==> config.mk <==
export PLATFORM = ihp-sg13g2
export DESIGN_NAME = pc_unit
export DESIGN_NICKNAME = d
export VERILOG_FILES = /design/src/rtl/pc_unit.sv
export SDC_FILE = /design/constraint.sdc
export NUM_CORES = 1
export LEC_CHECK = 0
export BUFFER_PORTS_ARGS = -buffer_cell sg13g2_buf_2
export CAP_MARGIN = 25
export CORE_ASPECT_RATIO = 0.9
export CORE_MARGIN = 20
export CORE_UTILIZATION = 30
export CTS_BUF_LIST = sg13g2_buf_16
export DETAILED_ROUTE_END_ITERATION = 10
export PLACE_DENSITY = 0.54
export RECOVER_POWER = 25
export REMOVE_ABC_BUFFERS = 1
export SETUP_SLACK_MARGIN = 0.05
export SLEW_MARGIN = 15
export SYNTH_ARGS = -nofsm -noshare
export SYNTH_HDL_FRONTEND = slang
export SYNTH_SLANG_ARGS = --single-unit
==> constraint.sdc <==
create_clock -name clk -period 2.1 [get_ports clk]
set_input_delay 0.315 -clock clk [delete_from_list [all_inputs] [get_ports clk]]
set_output_delay 0.315 -clock clk [all_outputs]
set_load 0.05 [all_outputs]
==> src/rtl/pc_unit.sv <==
// Program counter with BOOT/RUN/HALT sequencing, prioritised redirects and an advance counter.
// Optional macro PC_COMPRESSED_EN enables 2-byte steps and 2-byte redirect alignment.
module pc_unit #(
   parameter int              XLEN         = 32,
   parameter logic [XLEN-1:0] RESET_VECTOR = '0,
   parameter logic [XLEN-1:0] TRAP_VECTOR  = XLEN'(32'h0000_0100),
   parameter int              CNT_W        = 32
) (
   input  logic             clk,
   input  logic             rst,
   input  logic             stall,
   input  logic             halt_req,
   input  logic             resume,
   input  logic             trap,
   input  logic             jump_en,
   input  logic [XLEN-1:0]  jump_target,
   input  logic             branch_taken,
   input  logic [XLEN-1:0]  branch_target,
   input  logic             is_compressed,
   output logic [XLEN-1:0]  pc,
   output logic [XLEN-1:0]  pc_next_seq,
   output logic             pc_valid,
   output logic             misalign_err,
   output logic             halted,
   output logic [CNT_W-1:0] adv_count
);

   typedef enum logic [1:0] {BOOT, RUN, HALT} state_e;

   state_e           state_q;
   logic [XLEN-1:0]  pc_q, pc_d;
   logic [CNT_W-1:0] cnt_q;
   logic             err_q, err_d;
   logic             adv_d;
   logic             valid_q, halted_q;
   logic [XLEN-1:0]  step;
   logic [XLEN-1:0]  align_mask;
   logic [XLEN-1:0]  jump_tgt;

`ifdef PC_COMPRESSED_EN
   assign step       = is_compressed ? XLEN'(2) : XLEN'(4);
   assign align_mask = XLEN'(1);
`else
   logic unused_is_compressed;
   assign unused_is_compressed = is_compressed;
   assign step       = XLEN'(4);
   assign align_mask = XLEN'(3);
`endif

   assign pc_next_seq = pc_q + step;
   // JALR semantics: bit 0 of the jump target is dropped before the alignment check.
   assign jump_tgt    = jump_target & ~XLEN'(1);

   // NOTE: every output of this block gets a default first, so no path leaves a latch.
   always_comb begin
      pc_d  = pc_q;
      err_d = 1'b0;
      adv_d = 1'b0;
      if (state_q == RUN) begin
         adv_d = 1'b1;
         if (trap) begin
            pc_d = TRAP_VECTOR;
         end else if (jump_en) begin
            err_d = (jump_tgt & align_mask) != '0;
            pc_d  = err_d ? TRAP_VECTOR : jump_tgt;
         end else if (branch_taken) begin
            err_d = (branch_target & align_mask) != '0;
            pc_d  = err_d ? TRAP_VECTOR : branch_target;
         end else if (stall) begin
            adv_d = 1'b0;
         end else begin
            pc_d = pc_next_seq;
         end
      end else if (state_q == HALT && trap) begin
         pc_d = TRAP_VECTOR;
      end
   end

   // NOTE: sequential state uses non-blocking assignments so every flop samples pre-edge values.
   always_ff @(posedge clk) begin
      if (rst) begin
         state_q  <= BOOT;
         pc_q     <= RESET_VECTOR;
         cnt_q    <= '0;
         err_q    <= 1'b0;
         valid_q  <= 1'b0;
         halted_q <= 1'b0;
      end else begin
         pc_q  <= pc_d;
         cnt_q <= cnt_q + CNT_W'(adv_d);
         err_q <= err_d;
         case (state_q)
            BOOT: begin
               state_q  <= RUN;
               valid_q  <= 1'b1;
               halted_q <= 1'b0;
            end
            RUN: begin
               // A redirect in the halt_req cycle still lands; only later cycles freeze.
               if (halt_req) begin
                  state_q  <= HALT;
                  valid_q  <= 1'b0;
                  halted_q <= 1'b1;
               end
            end
            HALT: begin
               if (resume && !halt_req) begin
                  state_q  <= RUN;
                  valid_q  <= 1'b1;
                  halted_q <= 1'b0;
               end
            end
            default: begin
               state_q  <= BOOT;
               valid_q  <= 1'b0;
               halted_q <= 1'b0;
            end
         endcase
      end
   end

   assign pc           = pc_q;
   assign pc_valid     = valid_q;
   assign halted       = halted_q;
   assign misalign_err = err_q;
   assign adv_count    = cnt_q;

endmodule

==> summary.txt, run 1 <==
status = finished, violations left
failing checks = max-fanout violations
mux share of post-synthesis cell area = 1.321%
WHS = 0.2901 ns
global placer's final weighted congestion = 0.5775
WP data required = 1.78 ns
Layout Cells excl Fill = 842
Synth Instances = 570
Max FO, Critical Path = 7
maximum VDD drop = 0.009707 V
post-synth top area cell = dfrbpq_1
num tapcells = 0
Netlist cell types = 37
simple-gate share of the synthesized area = 31.79%
worst hold path type = in2reg
DRT iter0 DRCs = 263
final WL = 23.09 mm
# placed instances = 801
xor and xnor area share after synthesis = 7.925%
PortBufs = 165
kind of critical path = reg2out
RSZ-0062 raised after global routing = no
clock sinks = 65
grt ovf = 0
number of synthesized register bits = 65
CP bufs+invs = 3
CP max stage cell = dfrbpq_1
largest family of logic cells by synthesized area = simple AND/OR/NAND/NOR gates
Fin. Hold Viols = 0
max-fanout violation count = 1
die width = 214.7 um
most frequent cells in the layout = 132 x buf_2, 93 x buf_1, 65 x dfrbpq_1, 65 x tiehi, 43 x o21ai_1
Final Max Tran Viols = 0
latest clock arrival within the worst-skew pair = 0.22 ns
commonest non-fill, non-tap cell in the layout = buf_2
Top cell by count, worst path = buf_2
Core Box Area = 0.02635 mm^2
final setup violation count = 0
Die Y = 197.3 um
CTS tree = built
Final ANT Viol Nets = 0
Static Leak = 999.2 nW
Cell Area, Synth = 0.008243 mm^2
gr usage total = 7.303%
arrival time at the worst endpoint = 1.57 ns
Via Count = 4707
CP cell instances = nand4_1 -> buf_2 -> buf_1 -> nor4_1 -> nand2_1 -> xnor2_1 -> buf_2
row count = 40
Largest delay share family, worst path = simple AND/OR/NAND/NOR gates
vias in the first global route = 4948
CP startpoint kind = flop
drt pass-1 iters = 4
fin crit share = 89.81%
I/O pins = 172
Post-DP HPWL = 19.02 mm
Root Driver = buf_16
Warnings, synthesis = 1
area delta synth->final = 33.99%
Die Footprint = 0.04236 mm^2
Overall Power = 3.666 mW
largest net degree at the start of global routing = 17
Wirelength per Cell = 27.43 um
Layout Nets = 902
Avg Cell Area, Syn = 14.46 um^2
Post-synth top flop = dfrbpq_1
CTS Buf Count = 17
Clock Skew = 0.007211 ns
Synth area leaders = dfrbpq_1 39%, xnor2_1 5.5%, o21ai_1 4.7%
vias per inst = 5.590
CTS clk-pin slew, worst paths = 0.02 ns
Max Fclk = 530.2 MHz
ant diodes = 0
min Tclk post-route = 1.886 ns
Starting Density = 31.29%
CP Capture Type = output pin
pwr/cell area = 331.9 mW/mm^2
Compound-Gate Fraction of Synth Area = 12.87%
Slew HR = 81.12%
sequential-to-total area share from yosys stat = 38.63%
Max Cap Viol = 0
# DRC = 0
H-tree Lvls = 4
initial antenna violation count = 0
Slowest Stage Delay on Critical Path = 0.26 ns
first-pass GRT wire length = 34.78 mm
proportion of layout cells with a drive suffix above 1 = 19.83%
Clock Tree Buf Depth = 2
Yosys top cell area share = 38.63%
Slew @ Worst Pin = 0.4733 ns
[worst reg2reg max path, stage delays in order, from the launching register on]
cell      delay [ns]
dfrbpq_1        0.22
nand3b_1        0.14
a21oi_1         0.31
nand3_1         0.43
buf_1           0.22
or3_1           0.17
a21oi_1         0.07
[what timing repair did]
action	in CTS	in global routing
resized for setup	0	4
cloned	0	0
setup endpoints to repair	6	15
hold buffers	0	0
setup buffers	3	6
pin swaps	2	6
[kinds of logic (layout without fill, tap and decap cells)]
family / after synthesis / after routing
buf+inv: 76 / 281
simple gates: 269 / 269
flops: 65 / 65
compound gates: 107 / 107
mux: 6 / 6
other cells: 2 / 69
xor+xnor: 45 / 45
[metal layers]
metal	vias up	GRT usage, %	wire length (um)
Metal1	2523	-	-
Metal5	-	0	0
Metal2	2128	17.66	12410
Metal4	0	0	342
Metal3	56	12.09	10340
[final cells by class]
cell class                 instances  area, um^2
clock buffer                      17       771.1
clock inverter                    15       81.65
fill                            1734       15300
inverter                          20       108.9
multi-input combinational        427        4458
sequential                        65        3184
tie                               69       500.8
timing repair buffer             229        1940
[power by group]
group	total, mW	internal [mW]	switching (mW)
logic	0.276	0.0942	0.181
registers	1.72	1.70	0.0146
clock network	1.67	1.19	0.485
total	3.67	2.98	0.681
[per-stage QoR]
step           TNS [ns]  setup slack (ns)  instance area (um^2)  utilization, %
6_report              0            0.2141                 11040           41.92
3_5_place_dp          0            0.2363                 10140           38.48
4_1_cts               0           0.05717                 11030           41.86
5_1_grt               0           0.05408                 11040           41.92
2_1_floorplan    -1.200           -0.1801                  8237               -
3_3_place_gp          0            0.2812                 10140           38.48
[flip-flops by register name, summed over array words and instances, names as in the netlist]
| register | count |
|---|---|
| misalign_err | 1 |
| adv_count | 32 |
| pc | 30 |
| state_q | 1 |
| pc_valid | 1 |
[path summary, 6_finish.rpt]
check | start | end | slack (ns) | depth (start not counted)
max | pc[3] | pc_next_seq[29] | 0.21 | 7
max reg2reg | state_q[1] | adv_count[31] | 0.41 | 6
min | rst | adv_count[25] | 0.29 | 2
min reg2reg | adv_count[31] | adv_count[31] | 0.32 | 2
[cells in the mapped netlist (7+ instances only)]
cell type,instances
dfrbpq_1,65
a21oi_1,32
nor4_1,14
nand2_1,33
and2_1,17
or3_1,26
buf_2,17
nor2_1,38
a221oi_1,7
buf_1,34
xor2_1,14
a22oi_1,22
inv_1,20
nand4_1,26
nand2b_1,27
xnor2_1,31
o21ai_1,43
nor3_1,10
nand3_1,40
Power figures use the tool's default switching activity.
==> inputs of run 2 (changes only) <==
PLACE_DENSITY = 0.56   (was 0.54)
clock period = 1.65 ns   (was 2.1 ns; I/O delays follow)
==> summary.txt, run 2 (synthesized netlist as in run 1, its figures left out) <==
pre-CTS setup slack = 0.08254 ns
Max Fclk = 601.3 MHz
# DRC = 0
min Tclk post-route = 1.663 ns
vias per inst = 5.480
Post-DP Area = 0.01033 mm^2
Metal4 usage = 0.1244%
Fin. Hold Viols = 0
die width = 214.7 um
Max FO, Critical Path = 4
worst hold path type = in2reg
Wirelength per Cell = 26.61 um
CTS tree = built
H-tree Lvls = 4
Final Max Tran Viols = 0
failing checks = max-fanout violations, negative setup slack
max reg flops = 32
Root Driver = buf_16
first-pass GRT wire length = 36.17 mm
Core Box Area = 0.02635 mm^2
ant diodes = 0
Clock Skew = 0.009040 ns
grt Metal3 use = 12.26%
P_sw = 0.8937 mW
I/O pins = 172
Slew @ Worst Pin = 0.3206 ns
status = finished, violations left
latest clock arrival within the worst-skew pair = 0.22 ns
WP data required = 1.74 ns
GR Layer Usage Metal2 = 18.46%
num tapcells = 0
proportion of layout cells with a drive suffix above 1 = 23.56%
CTS Buf Count = 17
final setup violation count = 1
design area = 0.01188 mm^2
fill count = 1650
row count = 40
CP startpoint kind = flop
Max Cap Viol = 0
final setup margin = -0.01299 ns
Clock Tree Buf Depth = 2
Static Leak = 972.1 nW
drt pass-1 iters = 5
Layout Nets = 960
most frequent cells in the layout = 136 x buf_2, 125 x buf_1, 65 x tiehi
Die Y = 197.3 um
max-fanout violation count = 1
CP Capture Type = flop
Seq pwr share = 46.4%
Die Footprint = 0.04236 mm^2
Final TNS setup = -0.01299 ns
kind of critical path = reg2reg
Slew HR = 87.21%
grt peak-use layer = Metal2
vias in the first global route = 5160
largest net degree at the start of global routing = 17
P_int = 3.817 mW
Via Count = 4932
WHS = 0.2334 ns
Clk network pwr share = 45.7%
RSZ-0062 raised after global routing = yes
gr usage total = 7.556%
pwr/cell area = 396.7 mW/mm^2
Post-DP HPWL = 19.16 mm
commonest non-fill, non-tap cell in the layout = buf_2
CTS clk-pin slew, worst paths = 0.02 ns
fin util = 45.08%
Multi-input gate area = 0.004540 mm^2
Final ANT Viol Nets = 0
Starting Density = 31.29%
global placer's final weighted congestion = 0.5542
Reg area = 0.003193 mm^2
maximum VDD drop = 0.01225 V
area delta synth->final = 44.09%
PortBufs = 165
clock sinks = 65
grt ovf = 0
initial antenna violation count = 0
arrival time at the worst endpoint = 1.76 ns
fin crit share = 100.8%
combinational power share = 7.9%
final WL = 23.95 mm
DRT iter0 DRCs = 234
Sw Share = 18.97%
==> run 2: cell count changes in the layout (fill, tap and decap cells not counted), sizes merged <==
cell | previous run | this run
buf | 246 | 304
==> run 2: cell type report <==
type	instances	area share, %
multi-input cells	427	38.22
repair buffers	287	22.58
flip-flops and latches	65	26.89
clock buffers	17	6.492
inverters	20	0.9166
tie cells	69	4.216
clock inverters	15	0.6874
==> run 2: path summary, 6_finish.rpt <==
path              endpoint     startpoint  slack, ns  cells past startpoint
max                 pc[17]         pc[11]      -0.01                     15
min             state_q[1]       halt_req       0.23                      3
max reg2reg         pc[17]         pc[11]      -0.01                     15
min reg2reg  adv_count[30]  adv_count[30]       0.32                      2
==> run 2: metrics by stage <==
step | cells | power, mW
floorplan | 581 | 2.389
global placement | 824 | 2.561
detailed placement | 824 | 2.564
CTS | 887 | 4.741
global route | 900 | 4.853
finish | 900 | 4.712
==> run 2: power groups by stage <==
stage	clock network (mW)	logic, mW	registers (mW)
after floorplan	0	0.146	2.24
after global placement	0	0.360	2.20
after detailed placement	0	0.362	2.20
after CTS	2.19	0.369	2.19
after global routing	2.26	0.404	2.19
final	2.15	0.373	2.19
==> run 2: worst max-delay path, cell delays in order, from the launching register on <==
cell and delay [ns]:
dfrbpq_1 0.18, nand4_1 0.12, buf_2 0.12, buf_1 0.09
nor4_2 0.16, buf_2 0.16, nand2_2 0.07, buf_1 0.08
buf_1 0.06, buf_1 0.07, buf_1 0.07, buf_1 0.06
buf_1 0.06, buf_1 0.06, or3_1 0.14, nand3_1 0.04
==> run 2: timing repair <==
| action | in CTS | in global routing |
|---|---|---|
| endpoints found under the setup margin | 21 | 26 |
| resized for setup | 45 | 32 |
| endpoints found under the hold margin | 0 | 0 |
| hold buffers | 0 | 0 |
| pin swaps | 19 | 20 |
| setup buffers | 33 | 13 |
| gates cloned | 0 | 0 |
==> run 2: layer usage <==
layer   share of wire (%)  wire [um]  vias to the layer above
Metal2                 53      12790                     2185
Metal4                2.6        622                        2
Metal5              0.079         19                        -
Metal1                  -          -                     2634
Metal3                 44      10520                      111
==> inputs of run 3 (changes only) <==
ABC_AREA = 1   (was default)
CAP_MARGIN = default   (was 25)
PLACE_DENSITY = 0.62   (was 0.56)
==> summary.txt, run 3 <==
Clock Tree Buf Depth = 2
Layout Nets = 1039
Metal2 wire length = 11.18 mm
PortBufs = 165
largest net degree at the start of global routing = 17
pwr/cell area = 395.0 mW/mm^2
design area = 0.01207 mm^2
Wirelength per Cell = 22.44 um
proportion of layout cells with a drive suffix above 1 = 30.64%
kind of critical path = reg2out
Post-DP Area = 0.009771 mm^2
WHS Path Cells = 2
I/O pins = 172
CP cell instances = nand2_2 -> nor3_2 -> buf_1 -> nand4_1 -> buf_2 -> nor3_2 -> nand4_1 -> nor3_2 -> nand4_1 -> nor3_2 -> nand4_1 -> nor3_2 -> nand3_1 -> nor3_2 -> xor2_1 -> buf_8
worst reg2reg path depth = 21
Synth top cells by count = 111 x nand2_1, 69 x nor2_1, 65 x dfrbpq_1, 62 x inv_1, 55 x o21ai_1
Die Footprint = 0.03783 mm^2
# DRC = 0
die width = 202.8 um
Post-synth top flop = dfrbpq_1
hold_sp = rst
Fin. Hold Viols = 0
worst hold path type = in2reg
final setup margin = -1.192 ns
arrival time at the worst endpoint = 2.59 ns
WP data required = 1.40 ns
Die Y = 186.5 um
most frequent cells in the layout = 178 x buf_1, 157 x buf_2, 105 x nand2_1
final setup violation count = 68
num tapcells = 0
max reg flops = 32
row count = 38
latest clock arrival within the worst-skew pair = 0.21 ns
WL Metal3 = 10.66 mm
number of synthesized register bits = 65
Layout Cells excl Fill = 979
Starting Density = 30.71%
Overall Power = 4.770 mW
Seq pwr share = 45.8%
status = finished, violations left
# placed instances = 859
fill count = 1392
ant diodes = 0
Root Driver = buf_16
commonest non-fill, non-tap cell in the layout = buf_1
Synth area leaders = dfrbpq_1 44%, nand2_1 11%, nor2_1 7.0%
CP Capture Type = output pin
Clk network pwr share = 44.4%
Top cell by count, worst path = nor3_2
Sw Share = 19.18%
Slowest Stage Delay on Critical Path = 0.21 ns
Clock Skew = 0.005360 ns
min Tclk post-route = 2.842 ns
Post-DP HPWL = 16.65 mm
Slew @ Worst Pin = 0.3636 ns
WHS Endpoint = adv_count[11]
Static Leak = 781.5 nW
vias in the first global route = 4880
Largest delay share family, worst path = simple AND/OR/NAND/NOR gates
area delta synth->final = 68.69%
Final ANT Viol Nets = 0
WL Metal4 = 124 um
r2r setup slk = -1.11 ns
failing checks = max-fanout violations, negative setup slack
CP bufs+invs = 3
count leader, synth = nand2_1
max-fanout violation count = 1
combinational power share = 9.8%
grt ovf = 0
Slew HR = 85.50%
Netlist cell types = 27
Max Fclk = 351.9 MHz
RSZ-0062 raised after global routing = yes
CP startpoint kind = flop
Max Cap Viol = 0
P_int = 3.854 mW
P_sw = 0.9150 mW
first-pass GRT wire length = 32.16 mm
initial antenna violation count = 0
CTS Buf Count = 17
sequential-to-total area share from yosys stat = 44.49%
H-tree Lvls = 4
reg2reg end = pc[28]
CTS tree = built
Max FO, Critical Path = 4
Core Box Area = 0.02330 mm^2
post-synth top area cell = dfrbpq_1
drt pass-1 iters = 4
maximum VDD drop = 0.007554 V
Via Count = 4688
worst reg2reg startpoint = pc[3]
Cell Area, Synth = 0.007158 mm^2
gr usage total = 7.579%
clock sinks = 65
Synth Instances = 539
global placer's final weighted congestion = 0.6409
Warnings, synthesis = 1
DRT iter0 DRCs = 167
Final Max Tran Viols = 0
CTS clk-pin slew, worst paths = 0.02 ns
Avg Cell Area, Syn = 13.28 um^2
vias per inst = 4.789
final WL = 21.97 mm
fin crit share = 172.2%
Yosys top cell area share = 44.49%
CP max stage cell = xor2_1
run 3: layout make-up:
class,instances,area (um^2),share of cell area (%)
tie cells,69,500.8,4.147
clock buffers,17,771.1,6.386
multi-input cells,379,3627,30.04
inverters,63,375.6,3.110
clock inverters,15,81.65,0.6762
flip-flops and latches,65,3190,26.42
repair buffers,371,3529,29.23
run 3: cell families (layout without fill, tap and decap cells):
| group | Yosys count | after routing | share of synthesized area (%) |
|---|---|---|---|
| buf+inv | 93 | 466 | 8.366 |
| simple gates | 255 | 255 | 29.43 |
| compound gates | 106 | 106 | 13.86 |
| flops | 65 | 65 | 44.49 |
| xor+xnor | 18 | 18 | 3.650 |
| other cells | 2 | 69 | 0.2028 |
run 3: worst register-to-register path, delay by kind of cell, from the launching register on:
family	cells	stage delay [ns]
flops	1	0.18
xor+xnor	1	0.16
compound gates	2	0.17
simple gates	13	1.60
buf+inv	5	0.51
run 3: stage by stage:
step           setup slack, ns  setup TNS (ns)  hold WS [ns]  util [%]
2_1_floorplan           -1.577          -44.36        0.2974         -
3_3_place_gp           -0.8500          -23.24        0.3051     41.93
3_5_place_dp           -0.9242          -25.42        0.3097     41.93
4_1_cts                -0.9841          -33.10        0.2196     49.45
5_1_grt                 -1.429          -61.38        0.2194     51.81
6_report                -1.192          -47.78        0.2275     51.81
run 3: worst max path at each step:
stage / from / to / cells past startpoint
after floorplan: pc[2] / pc[30] / 17
after global placement: branch_taken / adv_count[30] / 17
after detailed placement: branch_taken / adv_count[31] / 17
after CTS: pc[3] / pc_next_seq[28] / 16
after global routing: pc[3] / pc_next_seq[30] / 16
final: pc[3] / pc_next_seq[30] / 16
run 3: what timing repair did:
| item | in CTS | in global routing |
|---|---|---|
| gates resized for setup | 95 | 79 |
| setup endpoints to repair | 55 | 69 |
| hold buffers | 0 | 0 |
| setup buffers | 82 | 87 |
| pin swaps | 20 | 33 |
run 3: power by group through the flow:
stage / registers (mW) / clock network (mW) / logic, mW
after floorplan: 2.25 / 0 / 0.170
after global placement: 2.20 / 0 / 0.424
after detailed placement: 2.20 / 0 / 0.425
after CTS: 2.18 / 2.15 / 0.449
after global routing: 2.19 / 2.22 / 0.509
final: 2.19 / 2.12 / 0.467
run 3: metal layers:
layer	global-route usage (%)	part of all wire [%]	vias to the layer above
Metal4	0.07241	0.56	0
Metal1	-	-	2595
Metal3	13.51	49	32
Metal5	0	0	-
Metal2	17.13	51	2061
